**config.mk**
```make
export PLATFORM = asap7
export DESIGN_NAME = memory1_stage
export DESIGN_NICKNAME = d
export VERILOG_FILES = /design/src/rtl/memory1_stage.sv
export SDC_FILE = /design/constraint.sdc
export NUM_CORES = 1
export LEC_CHECK = 0
export BUFFER_PORTS_ARGS = -buffer_cell BUFx2_ASAP7_75t_R
export CORE_MARGIN = 2.5
export CORE_UTILIZATION = 40
export CORNER = TC
export CTS_CLUSTER_DIAMETER = 8
export DETAILED_ROUTE_END_ITERATION = 7
export PLACE_DENSITY = 0.7
export SYNTH_ARGS = -nofsm -noshare
export SYNTH_HDL_FRONTEND = slang
export SYNTH_SLANG_ARGS = --single-unit
```
**constraint.sdc**
```tcl
# times in ps, capacitances in fF
create_clock -name clk -period 390 [get_ports clk]
set_clock_uncertainty 10 [all_clocks]
set_input_delay 0 -clock clk [delete_from_list [all_inputs] [get_ports clk]]
set_output_delay 0 -clock clk [all_outputs]
set_load 2 [all_outputs]
```
**src/rtl/memory1_stage.sv**
```systemverilog
// memory1_stage: MEM1 pipeline stage holding EX/MEM1 register and issuing data-cache address phase.
// Optional alignment exception via MEM1_ALIGN_CHECK_EN.
module memory1_stage #(
  parameter int ADDR_W = 32
) (
  input  logic              clk,
  input  logic              rst,
  input  logic              ex_valid,
  input  logic [31:0]       ex_result,
  input  logic [31:0]       ex_store_data,
  input  logic [4:0]        ex_rd_index,
  input  logic [2:0]        ex_number_length,
  input  logic [1:0]        ex_memory_rw,
  input  logic              ex_writeback_valid,
  input  logic              ex_writeback_src,
  output logic              mem1_allowin,
  input  logic              flush,
  output logic              dc_req,
  output logic              dc_we,
  output logic [ADDR_W-1:0] dc_addr,
  output logic [1:0]        dc_size,
  output logic [3:0]        dc_wstrb,
  output logic [31:0]       dc_wdata,
  input  logic              dc_addr_ok,
  input  logic              mem2_allowin,
  output logic              m1_to_m2_valid,
  output logic [31:0]       mem1_out,
  output logic [4:0]        mem1_rd_index,
  output logic              mem1_rd_we,
  output logic [2:0]        number_length_pass,
  output logic [1:0]        memory_rw_pass,
  output logic              writeback_valid_pass,
  output logic              writeback_src_pass,
  output logic              mem1_ale
);
  typedef enum logic [1:0] {EMPTY, PEND, DONE} state_t;
  state_t state_q, state_d;
  logic [31:0] result_q, result_d, sdata_q, sdata_d, addr;
  logic [4:0] rd_q, rd_d;
  logic [2:0] len_q, len_d;
  logic [1:0] rw_q, rw_d, size;
  logic wbv_q, wbv_d, wbs_q, wbs_d;
  logic valid, load, ex_mem, ex_mis;
  assign valid = state_q != EMPTY;
  assign size = len_q[1:0];
  assign ex_mem = ex_memory_rw == 2'b01 || ex_memory_rw == 2'b10;
`ifdef MEM1_ALIGN_CHECK_EN
  function automatic logic mis(input logic [1:0] a, input logic [1:0] s);
    return (s == 2'b01 && a[0]) || (s[1] && a != 2'b00);
  endfunction
  assign ex_mis = ex_mem && mis(ex_result[1:0], ex_number_length[1:0]);
  assign mem1_ale = valid && (rw_q == 2'b01 || rw_q == 2'b10) && mis(result_q[1:0], size);
  assign addr = result_q;
`else
  assign ex_mis = 1'b0;
  assign mem1_ale = 1'b0;
  // Force natural alignment so the cache never sees a lane-crossing access
  assign addr = {result_q[31:2], result_q[1] & ~size[1], result_q[0] & (size == 2'b00)};
`endif
  assign dc_req = state_q == PEND && !flush && !mem1_ale;
  assign dc_we = rw_q == 2'b10;
  assign dc_addr = addr[ADDR_W-1:0];
  assign dc_size = size;
  assign dc_wstrb = rw_q != 2'b10 ? 4'b0000 :
                    size == 2'b00 ? 4'b0001 << addr[1:0] :
                    size == 2'b01 ? 4'b0011 << {addr[1], 1'b0} : 4'b1111;
  assign dc_wdata = size == 2'b00 ? {4{sdata_q[7:0]}} :
                    size == 2'b01 ? {2{sdata_q[15:0]}} : sdata_q;
  assign m1_to_m2_valid = valid && !flush && mem2_allowin &&
                          (state_q == DONE || (state_q == PEND && dc_addr_ok));
  assign mem1_allowin = !valid || m1_to_m2_valid;
  assign load = ex_valid && mem1_allowin && !flush;
  assign mem1_out = result_q;
  assign mem1_rd_index = rd_q;
  assign mem1_rd_we = valid && wbv_q && !mem1_ale;
  assign number_length_pass = len_q;
  assign memory_rw_pass = rw_q;
  assign writeback_valid_pass = wbv_q;
  assign writeback_src_pass = wbs_q;
  always_comb begin
    state_d = flush ? EMPTY :
              load ? ((ex_mem && !ex_mis) ? PEND : DONE) :
              m1_to_m2_valid ? EMPTY :
              (state_q == PEND && dc_req && dc_addr_ok) ? DONE : state_q;
    result_d = load ? ex_result : result_q;
    sdata_d = load ? ex_store_data : sdata_q;
    rd_d = load ? ex_rd_index : rd_q;
    len_d = load ? ex_number_length : len_q;
    rw_d = load ? ex_memory_rw : rw_q;
    wbv_d = load ? ex_writeback_valid : wbv_q;
    wbs_d = load ? ex_writeback_src : wbs_q;
  end
  always_ff @(posedge clk) begin
    if (rst) begin
      state_q <= EMPTY;
      result_q <= '0;
      sdata_q <= '0;
      rd_q <= '0;
      len_q <= '0;
      rw_q <= '0;
      wbv_q <= 1'b0;
      wbs_q <= 1'b0;
    end else begin
      state_q <= state_d;
      result_q <= result_d;
      sdata_q <= sdata_d;
      rd_q <= rd_d;
      len_q <= len_d;
      rw_q <= rw_d;
      wbv_q <= wbv_d;
      wbs_q <= wbs_d;
    end
  end
endmodule
```
**asap7_excerpts/config.mk**
```make
# Some lines of asap7/config.mk
# A value set with ?= is a default, which the design's own settings replace.
export DONT_USE_CELLS          = *x1p*_ASAP7* *xp*_ASAP7*
export DONT_USE_CELLS          += SDF* ICG*
export IO_PLACER_H             ?= M4
export IO_PLACER_V             ?= M5
export MIN_ROUTING_LAYER       ?= M2
export MIN_CLK_ROUTING_LAYER   ?= M4
export MAX_ROUTING_LAYER       ?= M7
```
**asap7_excerpts/tech.lef**
```lef
# Some lines of asap7/lef/asap7_tech_1x_201209.lef
LAYER M2
  TYPE ROUTING ;
  DIRECTION HORIZONTAL ;
  WIDTH 0.018 ;
  PITCH 0.045 0.036 ;
END M2
LAYER M3
  TYPE ROUTING ;
  DIRECTION VERTICAL ;
  PITCH 0.036 ;
  WIDTH 0.018 ;
END M3
LAYER M4
  TYPE ROUTING ;
  DIRECTION HORIZONTAL ;
  PITCH 0.048 ;
  WIDTH 0.024 ;
END M4
LAYER M5
  TYPE ROUTING ;
  DIRECTION VERTICAL ;
  PITCH 0.048 ;
  WIDTH 0.024 ;
END M5
LAYER M6
  TYPE ROUTING ;
  DIRECTION HORIZONTAL ;
  PITCH 0.064 ;
  WIDTH 0.032 ;
END M6
LAYER M7
  TYPE ROUTING ;
  DIRECTION VERTICAL ;
  PITCH 0.064 ;
  WIDTH 0.032 ;
  TYPE ROUTING ;
  DIRECTION VERTICAL ;
END M7
# Some lines of asap7/lef/asap7sc7p5t_28_R_1x_220121a.lef
SITE asap7sc7p5t
  CLASS CORE ;
  SIZE 0.054 BY 0.270 ;
END asap7sc7p5t
```
**asap7_excerpts/setRC.tcl**
```tcl
# Some lines of asap7/setRC.tcl
# kohm/um and fF/um, for estimates until the routed wires are extracted.
set_layer_rc -layer M2 -resistance 4.62311E-02 -capacitance 1.84542E-01
set_layer_rc -layer M3 -resistance 3.63251E-02 -capacitance 1.53955E-01
set_layer_rc -layer M4 -resistance 2.03083E-02 -capacitance 1.89434E-01
set_layer_rc -layer M5 -resistance 1.93005E-02 -capacitance 1.71593E-01
set_layer_rc -layer M6 -resistance 1.18619E-02 -capacitance 1.76146E-01
set_layer_rc -layer M7 -resistance 1.25311E-02 -capacitance 1.47030E-01
set_wire_rc -signal -resistance 3.23151E-02 -capacitance 1.73323E-01
set_wire_rc -clock -resistance 5.13971E-02 -capacitance 1.44549E-01
```
**asap7_excerpts/cells.lib**
```liberty
/* Excerpt of the cell library that the flow read, with its values unchanged. It holds, for a
   selection of cell families, the type with the most total area after synthesis of run 1. Some
   cells of the worst setup path after synthesis of run 1 are included. Delay tables are given for
   some arcs of that path. Further tables are examples, with their first few index points only.
   Units and nominal conditions, the same in each file, are given once. Everything else is left out.
   */
/* asap7/lib/NLDM/asap7sc7p5t_INVBUF_RVT_TT_nldm_220122.lib.gz */
library (asap7sc7p5t_INVBUF_RVT_TT_nldm_211120) {
  delay_model : table_lookup;
  capacitive_load_unit (1,ff);
  leakage_power_unit : "1pW";
  time_unit : "1ps";
  voltage_unit : "1V";
  input_threshold_pct_fall : 50;
  input_threshold_pct_rise : 50;
  nom_temperature : 25;
  nom_voltage : 0.7;
  output_threshold_pct_fall : 50;
  output_threshold_pct_rise : 50;
  slew_lower_threshold_pct_fall : 10;
  slew_lower_threshold_pct_rise : 10;
  slew_upper_threshold_pct_fall : 90;
  slew_upper_threshold_pct_rise : 90;
  operating_conditions (PVT_0P7V_25C) {
    process : 1;
    temperature : 25;
    voltage : 0.7;
  }
  lu_table_template (delay_template_7x7_x1) {
    variable_1 : input_net_transition;
    variable_2 : total_output_net_capacitance;
  }
  cell (BUFx12f_ASAP7_75t_R) {
    area : 0.26244;
    pin (Y) {
      direction : output;
      function : "A";
      max_capacitance : 368.64;
      timing () {
        related_pin : "A";
        timing_sense : positive_unate;
        timing_type : combinational;
        cell_rise (delay_template_7x7_x1) {
          index_1 ("5, 10, 20, 40, 80, 160, 320");
          index_2 ("5.76, 11.52, 23.04, 46.08, 92.16, 184.32, 368.64");
          values ( \
            "15.1862, 17.7752, 22.2719, 30.6077, 46.8387, 79.0733, 143.455", \
            "16.961, 19.547, 24.0485, 32.4115, 48.6556, 80.9249, 145.258", \
            "20.194, 22.7676, 27.2723, 35.6106, 51.8465, 84.1, 148.491", \
            "25.062, 27.7024, 32.2982, 40.6709, 56.8764, 89.1262, 153.534", \
            "31.7529, 34.5034, 39.1339, 47.5545, 63.868, 96.2138, 160.479", \
            "40.5799, 43.5814, 48.4611, 56.9025, 73.1442, 105.411, 169.9", \
            "51.7309, 55.1891, 60.4784, 69.1332, 85.4139, 117.54, 181.874" \
          );
        }
      }
    }
    pin (A) {
      direction : input;
      capacitance : 2.34288;
    }
  }
}
/* asap7/lib/NLDM/asap7sc7p5t_OA_RVT_TT_nldm_211120.lib.gz */
library (asap7sc7p5t_OA_RVT_TT_nldm_211120) {
  lu_table_template (delay_template_7x7_x1) {
    variable_1 : input_net_transition;
    variable_2 : total_output_net_capacitance;
  }
  cell (OA211x2_ASAP7_75t_R) {
    area : 0.11664;
    leakage_power () {
      value : 158.446;
    }
    pin (Y) {
      direction : output;
      function : "(A1 * B * C) + (A2 * B * C)";
      max_capacitance : 92.16;
      timing () {
        related_pin : "A2";
        timing_sense : positive_unate;
        timing_type : combinational;
        cell_rise (delay_template_7x7_x1) {
          index_1 ("5, 10, 20, 40, 80, 160, 320");
          index_2 ("1.44, 2.88, 5.76, 11.52, 23.04, 46.08, 92.16");
          values ( \
            "25.6202, 29.7488, 36.6536, 48.8495, 71.9812, 117.597, 208.579", \
            "26.9436, 31.0814, 37.9788, 50.1807, 73.312, 118.939, 209.918", \
            "29.9906, 34.1595, 41.0495, 53.2659, 76.3967, 122.02, 213", \
            "35.6082, 39.7212, 46.6285, 58.8418, 81.9002, 127.527, 218.516", \
            "43.3734, 47.622, 54.6366, 67.0652, 90.2958, 135.911, 226.918", \
            "53.8112, 58.2052, 65.3006, 77.6609, 101.165, 146.851, 237.911", \
            "66.3498, 71.3217, 78.7288, 91.3359, 114.407, 160.049, 251.19" \
          );
        }
      }
    }
    pin (A1) {
      direction : input;
      capacitance : 0.488092;
    }
    pin (A2) {
      direction : input;
      capacitance : 0.516908;
    }
    pin (B) {
      direction : input;
      capacitance : 0.393812;
    }
    pin (C) {
      direction : input;
      capacitance : 0.404454;
    }
  }
}
/* asap7/lib/NLDM/asap7sc7p5t_SEQ_RVT_TT_nldm_220123.lib */
library (asap7sc7p5t_SEQ_RVT_TT_nldm_220123) {
  lu_table_template (delay_template_7x7) {
    variable_1 : input_net_transition;
    variable_2 : total_output_net_capacitance;
  }
  power_lut_template (passive_power_template_7x1) {
    variable_1 : input_transition_time;
  }
  cell (DFFHQNx1_ASAP7_75t_R) {
    area : 0.2916;
    leakage_power () {
      value : 229.737;
    }
    pin (QN) {
      direction : output;
      function : "IQN";
      max_capacitance : 46.08;
      timing () {
        related_pin : "CLK";
        timing_sense : non_unate;
        timing_type : rising_edge;
        cell_fall (delay_template_7x7) {
          index_1 ("5, 10, 20, 40, 80, 160, 320");
          index_2 ("0.72, 1.44, 2.88, 5.76, 11.52, 23.04, 46.08");
          values ( \
            "45.3965, 50.6291, 58.9449, 71.3712, 92.0028, 130.155, 205.035", \
            "47.1353, 52.3665, 60.6831, 73.1098, 93.7363, 131.906, 206.78", \
            "50.4067, 55.6394, 63.9543, 76.3841, 97.0178, 135.181, 210.049", \
            "56.0443, 61.2689, 69.5821, 82.014, 102.663, 140.816, 215.688", \
            "63.7522, 69.0054, 77.3232, 89.7627, 110.403, 148.556, 223.446", \
            "74.2208, 79.4393, 87.7537, 100.194, 120.85, 159.017, 233.905", \
            "88.24, 93.4425, 101.744, 114.199, 134.848, 173.039, 247.907" \
          );
        }
      }
    }
    pin (CLK) {
      direction : input;
      capacitance : 0.474736;
      internal_power () {
        when : "(!D * !QN)";
        fall_power (passive_power_template_7x1) {
          index_1 ("5, 10");
          values ( \
            "0.573837, 0.570405" \
          );
        }
      }
    }
    pin (D) {
      direction : input;
      capacitance : 0.558822;
    }
    ff (IQN,IQNN) {
      clocked_on : "CLK";
      next_state : "!D";
    }
  }
}
/* asap7/lib/NLDM/asap7sc7p5t_SIMPLE_RVT_TT_nldm_211120.lib.gz */
library (asap7sc7p5t_SIMPLE_RVT_TT_nldm_211120) {
  cell (NAND2x1_ASAP7_75t_R) {
    area : 0.08748;
    leakage_power () {
      value : 91.2355;
    }
    pin (Y) {
      direction : output;
      function : "(!A) + (!B)";
      max_capacitance : 46.08;
    }
    pin (A) {
      direction : input;
      capacitance : 0.990183;
    }
    pin (B) {
      direction : input;
      capacitance : 0.990331;
    }
  }
}
```
# Cells and area after synthesis of run 1, for the excerpt's cell types

Cells by type:

| library cell     | number | area of all instances (sq um) |
|---|---|---|
| DFFHQNx1         | 78     | 22.745 |
| OA211x2          | 85     | 9.914 |
| NAND2x1          | 101    | 8.835 |
| BUFx12f          | 4      | 1.050 |
| other types (20) | 194    | 14.507 |
| total            | 462    | 57.052 |

# Slew, load and delay along the worst setup path after synthesis of run 1

No wires, ideal clock.

Path kind: register -> register
Launch clock arrival: 0.0 ps

Arc by arc:

| library cell | arc     | transitions | input transition (ps) | load capacitance (fF) | arc delay (ps) | output arrival (ps) |
|---|---|---|---|---|---|---|
| DFFHQNx1     | CLK->QN | rise->fall  | 0.0                   | 1.20                  | 47.2           | 47.2 |
| BUFx6f       | A->Y    | fall->fall  | 22.9                  | 6.34                  | 24.7           | 71.9 |
| OAI21x1      | A1->Y   | fall->rise  | 12.2                  | 0.89                  | 13.2           | 85.1 |
| AO211x2      | A1->Y   | rise->rise  | 18.3                  | 2.34                  | 33.5           | 118.6 |
| BUFx12f      | A->Y    | rise->rise  | 17.1                  | 14.58                 | 23.0           | 141.6 |
| BUFx12f      | A->Y    | rise->rise  | 16.5                  | 10.21                 | 21.1           | 162.7 |
| BUFx6f       | A->Y    | rise->rise  | 13.0                  | 5.17                  | 19.3           | 182.0 |
| OA211x2      | A2->Y   | rise->rise  | 12.0                  | 0.56                  | 25.0           | 207.0 |

Arrival time: 207.0 ps
Data required time: 359.9 ps
Slack: 152.9 ps

==> summary.md, run 1 <==
| Metric | Value |
|---|---|
| Yosys reg bits | 78 |
| M4 Routed Length | 175 um |
| Clock sinks | 78 |
| DRC viols | 0 |
| Worst path buffer plus inverter count | 2 |
| Routed vias | 5549 |
| Worst min path class | in -> reg |
| Post-route insts no fill | 932 |
| Overall routing resource usage | 7.277% |
| Synth area leaders | DFFHQNx1, OA211x2, NAND2x1 |
| CTS tree | built |
| H-tree lvl count | 3 |
| First-iteration detailed-routing DRC count | 141 |
| Final min period | 404.7 ps |
| Worst setup path endpoint | mem1_out[12]$_SDFFE_PP0P_ |
| Setup TNS | -104.6 ps |
| CP Depth | 6 |
| Syn avg cell area | 0.1235 um^2 |
| Max-slew violations | 0 |
| Worst reg-to-reg path cell count | 6 |
| Nets | 924 |
| Share of layout cells above drive strength 1 | 67.73% |
| Reg2reg start | state_q[1]$_SDFFE_PP0P_ |
| ANT nets after route | 0 |
| Initial core utilization | 41.36% |
| Worst setup EP type | flip-flop |
| Num rows | 43 |
| Setup repair bufs after CTS | 0 |
| Detail Placement HPWL | 1311 um |
| Total core area | 137.9 um^2 |
| Failing checks | negative setup slack |
| Crit Path Class | reg -> reg |
| Static Leak | 80.46 nW |
| Peak supply drop | 3.188 mV |
| Ordered list of cells on the worst path | OAI21x1 > AO211x2 > BUFx24 > NAND2x1 > OA211x2 > BUFx2 |
| Rel. slew slack | 25.30% |
| Number of global-route vias before repair | 4989 |
| Commonest non-fill, non-tap cells in the layout | BUFx2, NAND2x1, OA211x2 |
| DRT Wirelength | 1884 um |
| Required time worst endpoint | 442 ps |
| Io pins | 202 |
| Largest net degree at the start of global routing | 88 |
| Max stage delay on crit path | 83 ps |
| Die Ht | 16.94 um |
| Max-cap viol count | 0 |
| Placed Area | 68.02 um^2 |
| Fmax | 2.471 GHz |
| Global-route wire length before repair | 2631 um |
| Yosys top cell area share | 39.87% |
| Critical-path cell with the highest stage delay | DFFHQNx1 |
| CP Data Arrival Time | 456 ps |
| Max Fanout on Critical Path | 87 |
| Crit path launch | state_q[1]$_SDFFE_PP0P_ |
| Number of fill cells in the layout | 687 |
| Final setup vio count | 17 |
| IO buf count | 200 |
| Chip Width | 16.94 um |
| Worst Setup Start Kind | flip-flop |
| Number of CTS-inserted buffers | 9 |
| Via-to-Cell Ratio | 5.954 |
| Commonest non-fill, non-tap cell in the layout | BUFx2 |
| Worst setup margin | -14.71 ps |
| Setup slack, reg-to-reg | -15 ps |
| Fin area | 87.00 um^2 |
| Placed cells | 680 |
| Total gr overflow | 0 |
| Status | finished with violations |
| Sequential fraction of the synthesis area | 39.87% |
| Final Hold Vio Count | 0 |
| Cell family with most CP delay | compound AO/OA/AOI/OAI gates |
| WL/cell | 2.021 um |
| Syn nets | 544 |
| CTS Buffer Depth | 2 |
| CTS root buf | BUFx4 |
| Reg2reg end | mem1_out[12]$_SDFFE_PP0P_ |
| M3 WL post-DR | 908 um |
| Die ar. | 287.0 um^2 |
| Pwr dens | 7196 nW/um^2 |
| Ant diodes | 0 |
| RSZ-0062 raised after global routing | false |
| Cells after synthesis | 462 |
| DR pass1 iterations | 4 |
| Placer congestion estimate | 0.5486 |
| Area Overhead vs Synth | 52.49% |
| M2 wire length | 585 um |
| Cell variety after synth | 24 |
| Worst Max-Slew Pin Slew | 239.0 ps |
| Hold slack | 5.628 ps |
| Clk slew on worst S/H paths | 25 ps |
| Part of the cycle the worst path needs | 103.8% |
| Synth warn | 1 |
| Area of the mapped netlist | 57.05 um^2 |
| Worst-Skew Late Latency | 64 ps |
| Top cell type by total area after synthesis | DFFHQNx1 |
==> registers in the layout, indices dropped and copies added (netlist names) <==
register,count
writeback_src_pass,1
sdata_q,32
number_length_pass,3
mem1_rd_index,5
memory_rw_pass,2
state_q,2
writeback_valid_pass,1
mem1_out,32
==> metal layers <==
layer	track usage, %	vias to the layer above	part of all wire, %
M1	-	2216	-
M6	0	4	0
M4	3.310	155	9.3
M3	14.44	345	48
M2	12.71	2825	31
M7	0	-	0
M5	5.386	4	11
==> through the flow <==
| stage | utilization [%] | worst slack (ps) | power, mW |
|---|---|---|---|
| after global routing | 63.08 | 12.09 | 0.6451 |
| after detailed placement | 49.31 | 88.23 | 0.4335 |
| after CTS | 58.06 | 64.68 | 0.6089 |
| final | 63.08 | -14.71 | 0.6260 |
| after floorplan | - | 152.9 | 0.3902 |
| after global placement | 49.31 | 92.07 | 0.4323 |
==> Yosys cell counts, drive strengths merged <==
master and n:
AOI211 1, OA211 85, OR2 2, OR4 1, DFFHQN 78, NOR2 4
BUF 74, TIELO 1, AO21 11, INV 72, AOI21 1, AO221 1
NAND3 1, AND3 2, OAI21 1, XNOR2 1, OA21 21, AO211 1
AND2 3, NAND2 101
==> logic make-up (layout without fill, tap and decap cells) <==
group | after synthesis | in the layout | share of synthesized area [%]
buffers and inverters | 146 | 530 | 17.94
other | 1 | 1 | 0.07667
xor gates and xnor gates | 1 | 1 | 0.2811
DFF | 78 | 78 | 39.87
and+or+nand+nor | 114 | 114 | 17.63
AOI/OAI and AO/OA | 122 | 122 | 24.20
==> tightest hold or removal path, cell delays in order <==
cell and delay (ps):
BUFx2 15, BUFx2 17, BUFx2 17, OA211x2 29, BUFx2 18
==> timing repair <==
action / 4_1_cts / 5_1_grt
setup endpoints to repair: 0 / 0
gates resized for setup: 0 / 0
endpoints found under the hold margin: 78 / 32
hold buffers: 142 / 95
==> layout make-up <==
cell class                 count  area (um^2)  share of cell area [%]
tie                            1      0.04374                 0.05028
timing repair buffer         443        32.79                   37.69
clock buffer                  13        1.560                   1.793
tap                           86        2.508                   2.883
multi-input combinational    237        24.03                   27.62
sequential                    78        22.74                   26.14
clock inverter                 2       0.1458                  0.1676
inverter                      72        3.178                   3.653
==> power breakdown <==
part / internal [mW] / total, mW / switching, mW
Sequential: 0.256 / 0.270 / 0.0145
Clock: 0.0743 / 0.157 / 0.0829
Combinational: 0.111 / 0.198 / 0.0870
==> worst min-delay path by stage <==
stage                                  from                       endpoint  depth (start not counted)
after global placement                  rst        state_q[1]$_SDFFE_PP0P_                          3
final                        ex_rd_index[1]  mem1_rd_index[1]$_SDFFE_PP0P_                          5
after CTS                 ex_store_data[24]       sdata_q[24]$_SDFFE_PP0P_                          2
after floorplan                         rst        state_q[1]$_SDFFE_PP0P_                          2
after detailed placement                rst        state_q[1]$_SDFFE_PP0P_                          3
after global routing         ex_rd_index[2]  mem1_rd_index[2]$_SDFFE_PP0P_                          5
(Power assumes the default switching activity.)
==> run 2, diff against run 1 <==
--- a/config.mk
+++ b/config.mk
@@ -5,6 +5,7 @@
 export SDC_FILE = /design/constraint.sdc
 export NUM_CORES = 1
 export LEC_CHECK = 0
+export ABC_AREA = 1
 export BUFFER_PORTS_ARGS = -buffer_cell BUFx2_ASAP7_75t_R
 export CORE_MARGIN = 2.5
 export CORE_UTILIZATION = 40
==> run 2 against run 1 <==
Effect of this change: the run ends with negative hold slack unresolved; sequential cell count stayed put; via count is 1.9% higher; register-to-register slack better by 58 ps; utilization is 5.8 points higher; synthesized cell count is 2.4% lower.
==> summary.md, run 2 <==
| Metric | Value |
|---|---|
| Placed cells | 669 |
| Max-slew violations | 0 |
| Placer congestion estimate | 0.5344 |
| Worst-Skew Late Latency | 65 ps |
| Critical-path cell with the highest stage delay | NAND2x1 |
| Nets | 981 |
| Overall routing resource usage | 7.160% |
| Comb power frac | 32.5% |
| Cell variety after synth | 20 |
| CTS Buffer Depth | 2 |
| Cell family with most CP delay | simple AND/OR/NAND/NOR gates |
| Worst Max-Slew Pin Slew | 209.9 ps |
| Peak supply drop | 2.900 mV |
| Switching Fraction | 30.65% |
| Fmax | 2.867 GHz |
| Post-CTS Resized | 0 |
| Num rows | 42 |
| Commonest non-fill, non-tap cells in the layout | BUFx2, OA21x2, AOI21x1 |
| Max stage delay on crit path | 97 ps |
| Failing checks | negative hold slack |
| Top cell type by total area after synthesis | DFFHQNx1 |
| Worst path buffer plus inverter count | 1 |
| Final setup vio count | 0 |
| Clock sinks | 78 |
| M2 wire length | 570 um |
| Status | finished with violations |
| Post-synth top flop | DFFHQNx1 |
| Yosys top cell area share | 40.91% |
| Yosys reg bits | 78 |
| Number of global-route vias before repair | 4949 |
| Hold Buf Count CTS | 138 |
| Number of CTS-inserted buffers | 9 |
| Synth area leaders | DFFHQNx1, AOI21x1, OA21x2 |
| Max-cap viol count | 0 |
| Area Overhead vs Synth | 64.54% |
| DR pass1 iterations | 4 |
| Via-to-Cell Ratio | 5.726 |
| Global-route wire length before repair | 2537 um |
| Ys async rst share | 0% |
| CTS tree | built |
| Commonest non-fill, non-tap cell in the layout | BUFx2 |
| DRT Wirelength | 1928 um |
| Required time worst endpoint | 380 ps |
| Ant diodes | 0 |
| Most frequent cell after synthesis | OA21x2 |
| Initial core utilization | 41.84% |
| WL/cell | 1.951 um |
| RSZ-0062 raised after global routing | false |
| Die Ht | 16.79 um |
| H-tree lvl count | 3 |
| Total power | 0.6130 mW |
| Crit Path Class | reg -> out |
| Syn avg cell area | 0.1233 um^2 |
| Ordered list of cells on the worst path | NAND2x1 > NOR2x1 > AO221x1 > BUFx2 |
| Hold slack | -3.100 ps |
| Part of the cycle the worst path needs | 89.44% |
| Max Fanout on Critical Path | 21 |
| Final Hold Vio Count | 9 |
| Number of fill cells in the layout | 602 |
| ANT nets after route | 0 |
| Total gr overflow | 0 |
| Pwr dens | 6702 nW/um^2 |
| Largest net degree at the start of global routing | 84 |
| Switch Pwr | 0.1879 mW |
| CP Data Arrival Time | 339 ps |
| Worst Setup Start Kind | flip-flop |
| First-iteration detailed-routing DRC count | 130 |
| Setup TNS | 0 ps |
| Synth cell count leaders | OA21x2, AOI21x1, DFFHQNx1 |
| M3 WL post-DR | 979 um |
| Setup repair bufs after CTS | 0 |
| Power share of the clock group | 23.1% |
| M4 Routed Length | 219 um |
| Post-route insts no fill | 988 |
| Share of layout cells above drive strength 1 | 67.81% |
| CTS root buf | BUFx4 |
| Io pins | 202 |
| Cells after synthesis | 451 |
| Routed vias | 5657 |
| Sequential share of power | 44.4% |
| Syn nets | 533 |
| Chip Width | 16.79 um |
| Die ar. | 281.9 um^2 |
| Total core area | 132.9 um^2 |
| DRC viols | 0 |
| Sequential fraction of the synthesis area | 40.91% |
| Final min period | 348.8 ps |
| Static Leak | 85.62 nW |
| Synth warn | 1 |
| Area of the mapped netlist | 55.59 um^2 |
| Int Power | 0.4251 mW |
| Detail Placement HPWL | 1294 um |
| IO buf count | 200 |
| Worst setup EP type | output pin |
| Rel. slew slack | 34.40% |
| Worst min path class | in -> reg |
| Clk slew on worst S/H paths | 23 ps |
run 2: cell types whose count changed in the layout (fill, tap and decap cells not counted), moves of 6 or more:
cell / delta
NAND2x1: -92
OA21x2: +62
AOI21x1: +78
OA211x2: -85
BUFx2: +67
AO221x1: +7
NOR2x1: +19
AO21x1: +6
run 2: power by group through the flow:
stage               combinational, mW  sequential, mW  clock, mW
CTS                             0.169           0.272      0.143
floorplan                       0.101           0.280          0
finish                          0.199           0.272      0.142
global placement                0.142           0.281          0
global route                    0.209           0.273      0.150
detailed placement              0.143           0.282          0
run 2: cell families (layout without fill, tap and decap cells):
| family | count (synthesis) | count (layout) | synth area share, % |
|---|---|---|---|
| AO/OA/AOI/OAI | 190 | 190 | 37.21 |
| flip-flops | 78 | 78 | 40.91 |
| AND/OR/NAND/NOR | 37 | 37 | 6.058 |
| other | 1 | 1 | 0.07868 |
| XOR/XNOR | 1 | 1 | 0.2885 |
| buffers and inverters | 144 | 597 | 15.45 |
run 2: worst register-to-register path, stage by stage (launching register included):
cell      delay, ps
DFFHQNx1         71
NAND2x1          35
OAI21x1          29
NAND2x2          21
BUFx6f           45
OA21x2          106
BUFx2            19
run 2: layer usage:
layer / GRT usage [%] / share of wire [%] / vias up
M1: - / - / 2313
M2: 11.42 / 30 / 2858
M3: 14.70 / 51 / 339
M4: 5.110 / 11 / 147
M5: 3.958 / 8.2 / 0
M6: 0 / 0 / 0
M7: 0 / 0 / -
run 2: worst paths after layout:
| path | from | endpoint | slack (ps) | cells past startpoint |
|---|---|---|---|---|
| worst min register to register | mem1_out[25]$_SDFFE_PP0P_ | mem1_out[25]$_SDFFE_PP0P_ | 76 | 3 |
| worst max-delay path | number_length_pass[0]$_SDFFE_PP0P_ | dc_wdata[30] | 41 | 4 |
| worst min-delay path | ex_valid | state_q[0]$_SDFFE_PP0P_ | -3 | 5 |
| worst max register to register | state_q[1]$_SDFFE_PP0P_ | sdata_q[15]$_SDFFE_PP0P_ | 43 | 6 |
run 2: cell type report:
cell class                      instances  area, um^2  area share [%]
Timing Repair Buffer                  508       37.30           40.77
Multi-Input combinational cell        228       24.22           26.47
Sequential cell                        78       22.74           24.86
Inverter                               73       3.208           3.507
Tap cell                               84       2.449           2.678
Clock buffer                           13       1.298           1.419
Clock inverter                          3      0.2187          0.2391
Tie cell                                1     0.04374         0.04782
run 2: stage by stage:
stage                     hold WS, ps  utilization [%]  cell area (um^2)  worst slack, ps
after floorplan                0.8384                -             55.59            133.0
after global placement          17.39            51.08             67.87            101.3
after detailed placement        17.47            51.08             67.87            90.58
after CTS                      -55.30            59.79             79.45            41.77
after global routing           -5.060            68.84             91.47            22.52
final                          -3.100            68.84             91.47            41.19
==> run 3, diff against run 2 <==
--- a/config.mk
+++ b/config.mk
@@ -12,7 +12,7 @@
 export CORNER = TC
 export CTS_CLUSTER_DIAMETER = 8
 export DETAILED_ROUTE_END_ITERATION = 7
-export PLACE_DENSITY = 0.7
+export PLACE_DENSITY = 0.75
 export SYNTH_ARGS = -nofsm -noshare
 export SYNTH_HDL_FRONTEND = slang
 export SYNTH_SLANG_ARGS = --single-unit
==> run 3 against run 2 <==
Effect of this change: the run now ends clean; cell area up 0.65%; clock-buffer cell count is 2 higher; sequential power about the same; sequential share of layout area decreased by 0.16 points; combinational power is essentially flat; total power up 4.0%; setup slack better by 25 ps.
==> summary.md, run 3 (synthesis gave the netlist of run 2 again) <==
| Metric | Value |
|---|---|
| Status | complete, no violations |
| Rel. slew slack | 48.48% |
| Routed vias | 5670 |
| Clk slew on worst S/H paths | 24 ps |
| Hold Crit Start | ex_result[16] |
| Post-CTS Resized | 0 |
| Part of the cycle the worst path needs | 82.98% |
| RSZ-0062 raised after global routing | false |
| Commonest non-fill, non-tap cell in the layout | BUFx2 |
| Ant diodes | 0 |
| Worst setup EP type | flip-flop |
| Largest net degree at the start of global routing | 82 |
| DRT Wirelength | 1990 um |
| Crit Path Class | reg -> reg |
| Worst path buffer plus inverter count | 2 |
| ANT nets after route | 0 |
| Worst min path class | in -> reg |
| Via-to-Cell Ratio | 5.721 |
| Hold Crit Depth | 5 |
| Number of global-route vias before repair | 4830 |
| IO buf count | 200 |
| Ordered list of cells on the worst path | NAND2x1 > OAI21x1 > NAND2x2 > BUFx6f > OA21x2 > BUFx2 |
| Total power | 0.6374 mW |
| Num rows | 42 |
| CTS tree | built |
| Die ar. | 281.9 um^2 |
| Peak supply drop | 2.793 mV |
| Io pins | 202 |
| WL/cell | 2.008 um |
| Die Ht | 16.79 um |
| Reg2reg end | mem1_out[1]$_SDFFE_PP0P_ |
| Setup repair bufs after CTS | 0 |
| Static Leak | 86.58 nW |
| Post-route insts no fill | 991 |
| First-iteration detailed-routing DRC count | 158 |
| DRC viols | 0 |
| Global-route wire length before repair | 2529 um |
| Fmax | 3.090 GHz |
| Critical-path cell with the highest stage delay | DFFHQNx1 |
| Setup TNS | 0 ps |
| FF+latch area | 22.74 um^2 |
| Required time worst endpoint | 431 ps |
| Overall routing resource usage | 7.233% |
| Hold path endpoint | mem1_out[16]$_SDFFE_PP0P_ |
| Reg2reg start | state_q[1]$_SDFFE_PP0P_ |
| Worst reg-to-reg path cell count | 6 |
| Number of CTS-inserted buffers | 9 |
| DR pass1 iterations | 4 |
| Area Overhead vs Synth | 65.62% |
| Nets | 984 |
| Total core area | 132.9 um^2 |
| Worst Max-Slew Pin Slew | 164.9 ps |
| Setup slack, reg-to-reg | 66 ps |
| CTS Buffer Depth | 2 |
| Worst Setup Start Kind | flip-flop |
| Final setup vio count | 0 |
| Worst-Skew Late Latency | 63 ps |
| H-tree lvl count | 3 |
| CP Data Arrival Time | 365 ps |
| Final min period | 323.6 ps |
| Cell family with most CP delay | compound AO/OA/AOI/OAI gates |
| Commonest non-fill, non-tap cells in the layout | BUFx2, OA21x2, AOI21x1 |
| CTS root buf | BUFx4 |
| Max-slew violations | 0 |
| Multi-input gate area | 24.22 um^2 |
| Number of fill cells in the layout | 596 |
| Chip Width | 16.79 um |
| Share of layout cells above drive strength 1 | 67.92% |
| Max stage delay on crit path | 70 ps |
| Final Hold Vio Count | 0 |
| Placer congestion estimate | 0.5334 |
| Max Fanout on Critical Path | 81 |
| Detail Placement HPWL | 1308 um |
| Initial core utilization | 41.84% |
| Pwr dens | 6923 nW/um^2 |
| Total gr overflow | 0 |
| Max-cap viol count | 0 |
| Clock sinks | 78 |
| Placed cells | 671 |
## run 3: cell types whose count changed in the layout (fill, tap and decap cells not counted), sizes merged
cell,previous run,this run
BUF,521,526
INV,76,74
## run 3: final cells by class
class                   instances  area share (%)
repair buffers                511           40.78
multi-input cells             228           26.30
flip-flops and latches         78           24.70
inverters                      73           3.484
well taps                      84           2.660
clock buffers                  15           1.948
clock inverters                 1         0.07918
tie cells                       1         0.04751
## run 3: stage by stage
step | setup WS, ps | instance area (um^2) | hold slack (ps) | util [%]
4_1_cts | 84.39 | 79.97 | -54.54 | 60.18
2_1_floorplan | 133.0 | 55.59 | 0.8384 | -
3_3_place_gp | 105.6 | 68.04 | 17.43 | 51.21
6_report | 66.37 | 92.07 | 0.6954 | 69.29
3_5_place_dp | 99.95 | 68.04 | 17.52 | 51.21
5_1_grt | 57.90 | 92.07 | -4.431 | 69.29
## run 3: routing by layer
metal / GRT usage (%) / vias to the layer above / routed length [um] / part of all wire (%)
M1: - / 2319 / - / -
M2: 11.32 / 2853 / 554 / 28
M3: 14.69 / 350 / 1027 / 52
M4: 4.860 / 148 / 236 / 12
M5: 4.773 / 0 / 170 / 8.5
M6: 0 / 0 / 0 / 0
M7: 0 / - / 0 / 0
## run 3: repair_timing
item / 4_1_cts / 5_1_grt
endpoints found under the hold margin: 78 / 78
hold buffers: 138 / 166
setup endpoints to repair: 0 / 0
## run 3: worst register-to-register path: cells and delay by family (launching register included)
family | cells | stage delay, ps
flops | 1 | 70
simple gates | 2 | 55
compound gates | 2 | 110
buf+inv | 2 | 67
## run 3: worst max path at each step
| stage | endpoint | start | slack [ps] | cells after the start |
|---|---|---|---|---|
| 4_1_cts | sdata_q[19]$_SDFFE_PP0P_ | state_q[1]$_SDFFE_PP0P_ | 84 | 6 |
| 5_1_grt | sdata_q[27]$_SDFFE_PP0P_ | state_q[1]$_SDFFE_PP0P_ | 58 | 6 |
| 3_3_place_gp | sdata_q[12]$_SDFFE_PP0P_ | state_q[1]$_SDFFE_PP0P_ | 106 | 5 |
| 6_report | mem1_out[1]$_SDFFE_PP0P_ | state_q[1]$_SDFFE_PP0P_ | 66 | 6 |
| 3_5_place_dp | sdata_q[19]$_SDFFE_PP0P_ | state_q[1]$_SDFFE_PP0P_ | 100 | 5 |
| 2_1_floorplan | mem1_rd_index[0]$_SDFFE_PP0P_ | state_q[1]$_SDFFE_PP0P_ | 133 | 6 |
## run 3: power breakdown
group / leakage (nW) / switching [mW] / internal (mW)
Combinational: 66.7 / 0.0910 / 0.110
Clock: 2.31 / 0.0819 / 0.0825
Sequential: 17.6 / 0.0154 / 0.257
Total: 86.6 / 0.188 / 0.449
